$ cat config.mk
export PLATFORM = ihp-sg13g2
export DESIGN_NAME = hs_rr_arbiter
export DESIGN_NICKNAME = d
export VERILOG_FILES = /design/src/rtl/hs_rr_arbiter.sv
export SDC_FILE = /design/constraint.sdc
export NUM_CORES = 1
export LEC_CHECK = 0
export BUFFER_PORTS_ARGS = -buffer_cell sg13g2_buf_2
export CORE_AREA = 18 18 119 122
export CTS_BUF_LIST = sg13g2_buf_8
export CTS_CLUSTER_DIAMETER = 30
export DETAILED_ROUTE_END_ITERATION = 12
export DIE_AREA = 0 0 137 140
export PLACE_DENSITY = 0.8
export SLEW_MARGIN = 20
export SYNTH_ARGS = -nofsm -noshare
export SYNTH_HDL_FRONTEND = slang
export SYNTH_SLANG_ARGS = --single-unit
$ cat constraint.sdc
create_clock -name clk -period 3.1 [get_ports clk]
set_clock_uncertainty 0.15 [all_clocks]
set_input_delay 0.155 -clock clk [delete_from_list [all_inputs] [get_ports clk]]
set_output_delay 0.155 -clock clk [all_outputs]
set_load 0.03 [all_outputs]
$ cat src/rtl/hs_rr_arbiter.sv
// Round-robin arbiter merging NUM_REQ valid/ready masters onto one registered output stage.
// Defining ARB_STALL_CNT_EN adds a saturating stall_cnt output (cycles with m_valid=1 and m_ready=0).
module hs_rr_arbiter #(
    parameter int NUM_REQ = 4,
    parameter int DATA_W  = 32,
    parameter int IDX_W   = (NUM_REQ > 1) ? $clog2(NUM_REQ) : 1
) (
    input  logic                      clk,
    input  logic                      reset,
    input  logic [NUM_REQ*DATA_W-1:0] s_data,
    input  logic [NUM_REQ-1:0]        s_valid,
    output logic [NUM_REQ-1:0]        s_ready,
    output logic [DATA_W-1:0]         m_data,
    output logic                      m_valid,
    input  logic                      m_ready,
    output logic [IDX_W-1:0]          m_src
`ifdef ARB_STALL_CNT_EN
    ,
    output logic [15:0]               stall_cnt
`endif
);

    typedef enum logic [0:0] {
        ST_EMPTY = 1'b0,
        ST_FULL  = 1'b1
    } state_t;

    state_t              state_r;
    logic [IDX_W-1:0]    last_ptr_r;
    logic [IDX_W-1:0]    gnt_s;
    logic [IDX_W-1:0]    cand_s;
    logic                found_s;
    logic                can_load_s;
    logic                load_s;
    logic [DATA_W-1:0]   gnt_data_s;

    // Load is possible when the stage is empty or drains on this same edge.
    always_comb begin
        can_load_s = (state_r == ST_EMPTY) | ((state_r == ST_FULL) & m_ready);
        load_s     = can_load_s & (|s_valid) & ~reset;
    end

    // Rotating priority search: first requester after the last grant wins.
    always_comb begin
        gnt_s   = {IDX_W{1'b0}};
        cand_s  = {IDX_W{1'b0}};
        found_s = 1'b0;
        for (int k = 1; k <= NUM_REQ; k++) begin
            cand_s  = IDX_W'((int'(last_ptr_r) + k) % NUM_REQ);
            gnt_s   = (s_valid[cand_s] & ~found_s) ? cand_s : gnt_s;
            found_s = found_s | s_valid[cand_s];
        end
    end

    // Winner data mux and one-hot ready generation.
    always_comb begin
        gnt_data_s = {DATA_W{1'b0}};
        s_ready    = {NUM_REQ{1'b0}};
        for (int i = 0; i < NUM_REQ; i++) begin
            gnt_data_s = (gnt_s == IDX_W'(i)) ? s_data[i*DATA_W +: DATA_W] : gnt_data_s;
            s_ready[i] = load_s & (gnt_s == IDX_W'(i));
        end
    end

    // Output stage and grant pointer; a capture may coincide with a downstream accept.
    always_ff @(posedge clk) begin
        if (reset) begin
            state_r    <= ST_EMPTY;
            m_valid    <= 1'b0;
            m_data     <= {DATA_W{1'b0}};
            m_src      <= {IDX_W{1'b0}};
            last_ptr_r <= IDX_W'(NUM_REQ - 1);
        end else if (load_s) begin
            state_r    <= ST_FULL;
            m_valid    <= 1'b1;
            m_data     <= gnt_data_s;
            m_src      <= gnt_s;
            last_ptr_r <= gnt_s;
        end else if ((state_r == ST_FULL) & m_ready) begin
            state_r    <= ST_EMPTY;
            m_valid    <= 1'b0;
            m_data     <= m_data;
            m_src      <= m_src;
            last_ptr_r <= last_ptr_r;
        end else begin
            state_r    <= state_r;
            m_valid    <= m_valid;
            m_data     <= m_data;
            m_src      <= m_src;
            last_ptr_r <= last_ptr_r;
        end
    end

`ifdef ARB_STALL_CNT_EN
    logic [15:0] stall_cnt_r;

    assign stall_cnt = stall_cnt_r;

    // Saturating count of cycles where the downstream back-pressures a held word.
    always_ff @(posedge clk) begin
        if (reset) begin
            stall_cnt_r <= 16'h0000;
        end else if (m_valid & ~m_ready & (stall_cnt_r != 16'hFFFF)) begin
            stall_cnt_r <= stall_cnt_r + 16'h0001;
        end else begin
            stall_cnt_r <= stall_cnt_r;
        end
    end
`endif

endmodule

==> impl_metrics.py, run 1 <==
metrics = {
    "detailed_routing": {
        "wl_metal2_mm": 7.06,
        "drc": 0,
        "first_pass_iters": 4,
        "top_layer": "Metal4",
        "wl_metal4_um": 234,
        "vias": 2550,
        "wl_per_cell_um": 25.8,
        "first_iter_violations": 129,
        "vias_per_cell": 5.23,
        "finalWirelength_mm": 12.6,
        "wl_metal3_mm": 5.30,
        "ant_nets": 0,
    },
    "critical_path": {
        "r2r_cells": 10,
        "crit_path_frequent_cell": "buf_1",
        "ff2ff_setup_slack_ns": 1.28,
        "crit_chain": "nand2b_1 -> o21ai_1 -> a221oi_1 -> buf_1 -> buf_1 -> buf_1 -> nor2_1 -> buf_2",
        "worstPathRequired_ns": 2.79,
        "crit_family": "buffers and inverters",
        "crit_start": "last_ptr_r[0]$_SDFFE_PP1P_",
        "worst-path-buf-inv": 4,
        "reg2reg_from": "last_ptr_r[0]$_SDFFE_PP1P_",
        "path_class": "reg -> out",
        "path_max_fanout": 8,
        "crit_arrival_ns": 1.53,
        "crit_slowest_cell": "a221oi_1",
        "worstSetupStartpointType": "flip-flop",
        "endpoint_kind": "output pin",
        "crit_path_max_incr_delay_ns": 0.21,
        "reg2reg_to": "m_data[23]$_SDFFE_PP0P_",
    },
    "sta": {
        "slew-limit-headroom_pct": 89.8,
        "tightest_slew_ns": 0.255,
        "setup_tns_ns": 0,
        "setup_violations": 0,
        "holdWs_ns": 0.0505,
        "rsz0062_at_grt": "false",
        "fin_crit_ns": 1.84,
        "slew_violations": 0,
        "fin_crit_sh_pct": 59.3,
        "fmax_mhz": 544,
        "fanout_violations": 0,
        "hold_violations": 0,
    },
    "logic_synthesis": {
        "yosys_register_bits": 37,
        "synth_top_area_cell": "dfrbpq_1",
        "synthTopCellsByArea": "dfrbpq_1 41%, mux2_1 13%, a22oi_1 7.8%, a21oi_1 7.8%, o21ai_1 6.9%",
        "netlist.area_leader.share_pct": 40.8,
        "yosys_warnings": 1,
        "synthesis.area_um2": 4450,
        "avgSynthCellArea_um2": 17.2,
        "synthDistinctLibCells": 24,
        "ys_seq_area_share_pct": 40.8,
        "syn_inst": 258,
    },
    "global_route": {
        "first_global_vias": 2649,
        "grt_pass1_wl_mm": 18.3,
        "grt_max_degree": 9,
        "gr-total-overflow": 0,
        "antenna_found_initial": 0,
        "track_usage_pct": 8.74,
    },
    "floorplanning": {
        "design.core.area_um2": 10200,
        "taps": 0,
        "rows": 27,
        "fp.dieH_um": 140,
        "dieArea_um2": 19200,
        "io_pins": 174,
        "start_util_pct": 43.5,
        "die_width_um": 137,
    },
    "layout": {
        "drive_above_1_share_pct": 38.7,
        "final_util_pct": 61.3,
        "num_antenna_cells": 0,
        "fin_nets": 622,
        "design_area_um2": 6280,
        "synthToLayoutAreaGrowth_pct": 41.1,
    },
    "cts": {
        "clk_pin_slew_worst_paths_ns": 0.03,
        "clkSinkCount": 37,
        "ctsResizeCount": 0,
        "cts_root_buf": "buf_8",
        "cts_tree": "done",
        "cts_setup_buffers": 0,
        "cts-hold-fix-buffers": 1,
        "cts_made_buffers": 9,
        "worstSkewPairLatency_ns": 0.17,
        "h-tree-depth": 3,
        "clk_path_buf_depth": 2,
    },
    "placement": {
        "dp_hpwl_mm": 10.8,
        "place.gp.congestion": 0.608,
        "placed_area_um2": 6030,
        "portBuffers": 173,
    },
    "min_path": {
        "min_path_cells": 3,
        "min_to": "m_data[18]$_SDFFE_PP0P_",
        "hp-class": "in -> reg",
        "hp-start": "s_data[18]",
    },
    "pwr": {
        "p_leak_nw": 286,
        "fin_total_pwr_mw": 1.47,
        "power.density_nw_per_um2": 234,
        "vdd_ir_drop_max_uv": 2050,
    },
    "job": {
        "cap_violations": 0,
    },
    "run_status": {
        "status": "complete, no violations",
    },
}
[power by group]
part | internal (mW) | total, mW | switching, mW
Sequential | 0.728 | 0.749 | 0.0218
Clock | 0.216 | 0.342 | 0.126
Combinational | 0.173 | 0.380 | 0.206
[layout by cell type (no fill, tap or decap), drive strengths merged]
cell type,n
or2,3
a22oi,32
mux2,33
dlygate4sd3,1
a21o,1
tiehi,37
nor2,5
a221oi,1
nor2b,34
dfrbpq,37
nor4,1
inv,7
nand2,4
buf,211
o21ai,34
nand2b,5
a21oi,38
and2,4
[layout make-up]
| class | count | area, µm² |
|---|---|---|
| clock buffer | 9 | 212 |
| clock inverter | 3 | 16.3 |
| fill | 581 | 3960 |
| inverter | 4 | 21.8 |
| multi-input combinational | 195 | 2140 |
| sequential | 37 | 1810 |
| tie | 37 | 269 |
| timing repair buffer | 203 | 1800 |
[worst min-delay path, cell delays in order]
cell and delay, ns:
buf_2 0.06, a21oi_1 0.07, o21ai_1 0.05
[how the worst max path moves through the flow]
stage                                          to  cells after the start  slack (ns)
after global routing                   s_ready[3]                      8        1.02
final                                  s_ready[3]                      8        1.26
after floorplan                        s_ready[1]                      7        1.71
after global placement    m_data[24]$_SDFFE_PP0P_                     10        1.27
after CTS                              s_ready[3]                      8        1.22
after detailed placement  m_data[23]$_SDFFE_PP0P_                     10        1.23
[Yosys cell counts]
library cell	number
a21o_1	1
a21oi_1	38
a221oi_1	1
a22oi_1	32
and2_1	3
and2_2	1
buf_1	3
buf_16	4
buf_2	3
buf_4	3
buf_8	8
dfrbpq_1	37
inv_1	4
mux2_1	33
nand2_1	4
nand2b_1	5
nor2_1	4
nor2_2	1
nor2b_1	32
nor2b_2	2
nor4_2	1
o21ai_1	34
or2_1	3
tiehi	1
[per-stage QoR]
stage / setup WS (ns) / cells
floorplan: 1.71 / 294
global placement: 1.27 / 475
detailed placement: 1.23 / 475
CTS: 1.22 / 488
global route: 1.02 / 488
finish: 1.26 / 488
[layer usage]
layer | up-vias | global-route usage, %
Metal5 | - | 0
Metal4 | 0 | 0
Metal3 | 45 | 13.1
Metal2 | 1120 | 23.4
Metal1 | 1385 | -
[kinds of logic after synthesis]
| group | Yosys count | share of synthesized area [%] |
|---|---|---|
| AOI/OAI and AO/OA | 106 | 23.1 |
| and+or+nand+nor | 56 | 11.6 |
| DFF | 37 | 40.8 |
| muxes | 33 | 13.5 |
| buffers and inverters | 25 | 10.9 |
| other | 1 | 0.163 |
[flip-flops by register name, summed over array words and instances, names as in the netlist]
signal and count:
m_data 32, last_ptr_r 2, m_src 2, state_r 1
Power figures use the tool's default switching activity.
==> run 2, diff against run 1 <==
Clock period 3.1 ns to 1.9 ns, I/O delays scaled along.
==> run 2 against run 1 <==
Core utilization grew 4.6 points. Wire length up 8.1%. First-iteration DRC count increased by 56%. Register-to-register slack worse by 1.0 ns. Sequential power up 63%. Combinational power is 78% higher. Clock power up 64%. Via count up 8.2%. Sequential cell count stayed put. Final cell count is 5.9% higher. Setup slack got worse by 1.1 ns. Non-clock buffer count rose by 29. Highest routed layer unchanged.
==> impl_metrics.py, run 2 (same netlist as run 1, synthesis figures left out) <==
metrics = {
    "run_status": {
        "status": "complete, no violations",
    },
    "sta": {
        "fanout_violations": 0,
        "fmax_mhz": 590,
        "slew_violations": 0,
        "layout_setup_ws_ns": 0.205,
        "setup_tns_ns": 0,
        "hold_violations": 0,
        "slew-limit-headroom_pct": 89.5,
        "setup_violations": 0,
        "fin_crit_ns": 1.70,
        "rsz0062_at_grt": "false",
        "fin_crit_sh_pct": 89.2,
        "tightest_slew_ns": 0.262,
    },
    "floorplanning": {
        "design.core.area_um2": 10200,
        "rows": 27,
        "fp.dieH_um": 140,
        "start_util_pct": 43.5,
        "taps": 0,
        "io_pins": 174,
        "dieArea_um2": 19200,
        "die_width_um": 137,
    },
    "layout": {
        "largestRegisters": "m_data (32), last_ptr_r (2), m_src (2)",
        "largest_register_ffs": 32,
        "regMostFlops": "m_data",
        "fin_nets": 651,
        "fillers": 544,
        "multi_input_area_um2": 2140,
        "num_antenna_cells": 0,
        "drive_above_1_share_pct": 37.5,
        "layout_common_cells": "176 x buf_2, 38 x a21oi_1, 37 x dfrbpq_1, 37 x tiehi, 34 x o21ai_1",
        "synthToLayoutAreaGrowth_pct": 51.6,
        "final_common_cell": "buf_2",
        "regArea_um2": 1810,
    },
    "critical_path": {
        "crit_family": "buffers and inverters",
        "path_class": "reg -> out",
        "worst-path-buf-inv": 4,
        "endpoint_kind": "output pin",
        "path_max_fanout": 8,
        "crit_slowest_cell": "a221oi_1",
        "worstSetupStartpointType": "flip-flop",
        "crit_path_frequent_cell": "buf_1",
        "crit_chain": "nand2b_1 -> o21ai_1 -> a221oi_1 -> buf_1 -> buf_1 -> buf_1 -> nor2_1 -> buf_2",
        "crit_arrival_ns": 1.45,
        "worstPathRequired_ns": 1.65,
        "crit_path_max_incr_delay_ns": 0.22,
    },
    "cts": {
        "worstSkewPairLatency_ns": 0.17,
        "clkSinkCount": 37,
        "cts_tree": "done",
        "cts_made_buffers": 9,
        "ctsResizeCount": 0,
        "cts_root_buf": "buf_8",
        "clk_path_buf_depth": 2,
        "clk_pin_slew_worst_paths_ns": 0.03,
        "h-tree-depth": 3,
    },
    "detailed_routing": {
        "first_pass_iters": 4,
        "finalWirelength_mm": 13.6,
        "drc": 0,
        "vias_per_cell": 5.34,
        "vias": 2760,
        "wl_per_cell_um": 26.3,
        "first_iter_violations": 201,
        "ant_nets": 0,
    },
    "min_path": {
        "hp-class": "in -> reg",
    },
    "global_route": {
        "gr-total-overflow": 0,
        "track_usage_pct": 9.44,
        "grt_pass1_wl_mm": 20.0,
        "antenna_found_initial": 0,
        "grt_max_degree": 9,
        "first_global_vias": 2851,
    },
    "placement": {
        "portBuffers": 173,
        "dp_hpwl_mm": 11.1,
        "place.gp.congestion": 0.612,
        "place_ws_ns": 0.280,
    },
    "pwr": {
        "p_leak_nw": 265,
        "power.density_nw_per_um2": 365,
        "vdd_ir_drop_max_uv": 7240,
    },
    "job": {
        "cap_violations": 0,
    },
}
run 2: changes by cell type in the layout (fill, tap and decap cells not counted), sizes merged:
cell / delta
dlygate4sd3: +22
buf: +7
run 2: routing by layer:
layer	GRT usage, %	routed length (µm)
Metal2	26.2	7740
Metal3	13.3	5430
Metal4	0.124	442
Metal5	0	0
run 2: repair_timing:
action	in CTS	in global routing
endpoints found under the hold margin	24	0
setup buffers	0	0
hold buffers	23	0
run 2: path summary, 6_finish.rpt:
| kind | startpoint | end | slack [ns] | depth (start not counted) |
|---|---|---|---|---|
| setup / recovery | last_ptr_r[0]$_SDFFE_PP1P_ | s_ready[3] | 0.20 | 8 |
| hold / removal | s_data[76] | m_data[12]$_SDFFE_PP0P_ | 0.007 | 3 |
| setup reg to reg | last_ptr_r[0]$_SDFFE_PP1P_ | m_data[23]$_SDFFE_PP0P_ | 0.28 | 9 |
| hold reg to reg | m_data[17]$_SDFFE_PP0P_ | m_data[17]$_SDFFE_PP0P_ | 0.18 | 2 |
run 2: layout make-up:
type / instances / area share, %
clock inverters: 3 / 0.242
repair buffers: 232 / 33.6
inverters: 4 / 0.323
multi-input cells: 195 / 31.8
clock buffers: 9 / 3.15
flip-flops and latches: 37 / 26.9
tie cells: 37 / 3.98
run 2: report_power, final:
group / switching [mW] / internal [mW]
sequential: 0.0358 / 1.19
clock: 0.208 / 0.352
combinational: 0.351 / 0.327
total: 0.595 / 1.87
run 2: stage by stage:
step | total power, mW | hold slack (ns) | cells | util [%] | cell area (µm²)
after global placement | 1.86 | 0.101 | 482 | 60.0 | 6140
after detailed placement | 1.88 | 0.105 | 482 | 60.0 | 6140
after floorplan | 1.69 | -0.00228 | 294 | - | 4710
after CTS | 2.47 | 0.000472 | 517 | 65.9 | 6740
after global routing | 2.56 | 0.0112 | 517 | 65.9 | 6740
final | 2.46 | 0.00708 | 517 | 65.9 | 6740
run 2: worst min-delay path, stage by stage:
cell and delay (ns):
buf_2 0.06, a21oi_1 0.08, o21ai_1 0.05
==> run 3, diff against run 2 <==
Settings changed: CELL_PAD_IN_SITES_DETAIL_PLACEMENT from default to 0, CELL_PAD_IN_SITES_GLOBAL_PLACEMENT from default to 1, CORE_AREA 18 18 119 122 to 18 18 134 137, DIE_AREA 0 0 137 140 to 0 0 152 155, PLACE_DENSITY 0.8 to default, PLACE_DENSITY_LB_ADDON from default to 0.1.
==> run 3 against run 2 <==
Setup slack better by 0.11 ns. Die area up 23%. Via count down 6.5%. Largest power group unchanged. Count of clock-buffer cells in the layout unchanged. Register-to-register slack better by 0.05 ns. Sequential cell count unchanged. Global-route usage down 2.0 points. Fmax up 6.6%. Final cell count up 0.97%. Clock power up 2%. Non-clock buffer count up 5. Combinational power down 2%.
==> impl_metrics.py, run 3 (same netlist as run 1, synthesis figures left out) <==
metrics = {
    "critical_path": {
        "reg2reg_from": "last_ptr_r[0]$_SDFFE_PP1P_",
        "crit_arrival_ns": 1.35,
        "r2r_cells": 8,
        "ff2ff_setup_slack_ns": 0.33,
        "worstPathRequired_ns": 1.65,
        "reg2reg_to": "m_data[28]$_SDFFE_PP0P_",
        "worstSetupStartpointType": "flip-flop",
        "endpoint_kind": "output pin",
        "path_class": "reg -> out",
        "path_max_fanout": 8,
    },
    "sta": {
        "holdWs_ns": 0.00906,
        "fanout_violations": 0,
        "rsz0062_at_grt": "false",
        "fin_crit_sh_pct": 83.7,
        "tightest_slew_ns": 0.311,
        "hold_violations": 0,
        "slew-limit-headroom_pct": 87.6,
        "slew_violations": 0,
        "fmax_mhz": 629,
        "setup_violations": 0,
        "setup_tns_ns": 0,
        "fin_crit_ns": 1.59,
    },
    "detailed_routing": {
        "first_iter_violations": 67,
        "ant_nets": 0,
        "vias_per_cell": 4.94,
        "finalWirelength_mm": 13.1,
        "wl_per_cell_um": 25.2,
        "drc": 0,
        "vias": 2580,
        "first_pass_iters": 4,
    },
    "layout": {
        "synthToLayoutAreaGrowth_pct": 52.4,
        "final_common_cell": "buf_2",
        "regMostFlops": "m_data",
        "drive_above_1_share_pct": 37.9,
        "largestRegisters": "m_data (32), last_ptr_r (2), m_src (2)",
        "layout_common_cells": "183 x buf_2, 38 x a21oi_1, 37 x dfrbpq_1, 37 x tiehi, 34 x o21ai_1",
        "final_util_pct": 50.0,
        "design_area_um2": 6780,
        "largest_register_ffs": 32,
        "fin_nets": 656,
        "num_antenna_cells": 0,
    },
    "cts": {
        "cts_root_buf": "buf_8",
        "clkSinkCount": 37,
        "clk_path_buf_depth": 2,
        "h-tree-depth": 3,
        "ctsResizeCount": 0,
        "worstSkewPairLatency_ns": 0.17,
        "cts_tree": "done",
        "clk_pin_slew_worst_paths_ns": 0.03,
        "cts_made_buffers": 9,
    },
    "pwr": {
        "p_leak_nw": 465,
        "power.density_nw_per_um2": 362,
        "vdd_ir_drop_max_uv": 4010,
    },
    "min_path": {
        "min_path_cells": 3,
        "min_to": "m_data[27]$_SDFFE_PP0P_",
        "hp-start": "s_data[91]",
        "hp-class": "in -> reg",
    },
    "floorplanning": {
        "start_util_pct": 32.8,
        "die_width_um": 152,
        "rows": 31,
        "dieArea_um2": 23600,
        "fp.dieH_um": 155,
        "taps": 0,
        "design.core.area_um2": 13600,
        "io_pins": 174,
    },
    "global_route": {
        "grtUsagemetal4_pct": 0,
        "use_metal2_pct": 19.1,
        "grt_max_degree": 9,
        "grt_pass1_wl_mm": 19.5,
        "grt-busiest-layer": "Metal2",
        "antenna_found_initial": 0,
        "gr-total-overflow": 0,
        "first_global_vias": 2828,
        "track_usage_pct": 7.45,
        "globalRoutemetal3Util_pct": 11.7,
    },
    "placement": {
        "dp_hpwl_mm": 10.8,
        "portBuffers": 173,
        "place.gp.congestion": 0.575,
        "placed_area_um2": 6110,
    },
    "job": {
        "cap_violations": 0,
    },
    "run_status": {
        "status": "complete, no violations",
    },
}
==> run 3: cell types whose count changed in the layout (fill, tap and decap cells not counted), sizes merged <==
cell,previous run,this run
dlygate4sd3,23,27
buf,218,219
==> run 3: final cells by class <==
class	count	area [µm²]
fill	834	6770
timing repair buffer	237	2300
multi-input combinational	195	2140
sequential	37	1810
tie	37	269
clock buffer	9	212
inverter	4	21.8
clock inverter	3	16.3
==> run 3: worst max path at each step <==
stage	end	cells after the start	startpoint	slack (ns)
3_3_place_gp	m_data[28]$_SDFFE_PP0P_	8	last_ptr_r[0]$_SDFFE_PP1P_	0.33
2_1_floorplan	s_ready[1]	7	state_r$_SDFFE_PP0P_	0.57
6_report	s_ready[1]	7	state_r$_SDFFE_PP0P_	0.31
5_1_grt	s_ready[3]	6	last_ptr_r[0]$_SDFFE_PP1P_	0.11
3_5_place_dp	m_data[28]$_SDFFE_PP0P_	8	last_ptr_r[0]$_SDFFE_PP1P_	0.29
4_1_cts	s_ready[1]	7	state_r$_SDFFE_PP0P_	0.27
==> run 3: power breakdown <==
| part | internal [mW] | switching [mW] | total [mW] |
|---|---|---|---|
| clock | 0.352 | 0.217 | 0.570 |
| combinational | 0.322 | 0.343 | 0.665 |
| sequential | 1.19 | 0.0328 | 1.22 |
==> run 3: metrics by stage <==
stage | setup slack (ns) | power, mW | instances
after floorplan | 0.570 | 1.69 | 294
after global placement | 0.331 | 1.86 | 483
after detailed placement | 0.287 | 1.86 | 483
after CTS | 0.269 | 2.48 | 522
after global routing | 0.107 | 2.57 | 522
final | 0.310 | 2.45 | 522
==> run 3: repair_timing <==
action / 4_1_cts / 5_1_grt
endpoints found under the hold margin: 28 / 0
hold buffers: 27 / 0
setup buffers: 0 / 0
==> run 3: worst max-delay path, stage by stage (launching register included) <==
cell and delay [ns]:
dfrbpq_1 0.17, nand2b_1 0.05, nor2b_2 0.20, and2_2 0.17, nand2b_1 0.23, buf_4 0.16
nor2_1 0.06, buf_2 0.13
==> run 3: layer usage <==
metal / share of wire, % / up-vias / wire length [µm]
Metal4: 0.59 / 0 / 77
Metal3: 43 / 14 / 5710
Metal2: 56 / 1109 / 7350
Metal1: - / 1457 / -
Metal5: 0 / - / 0
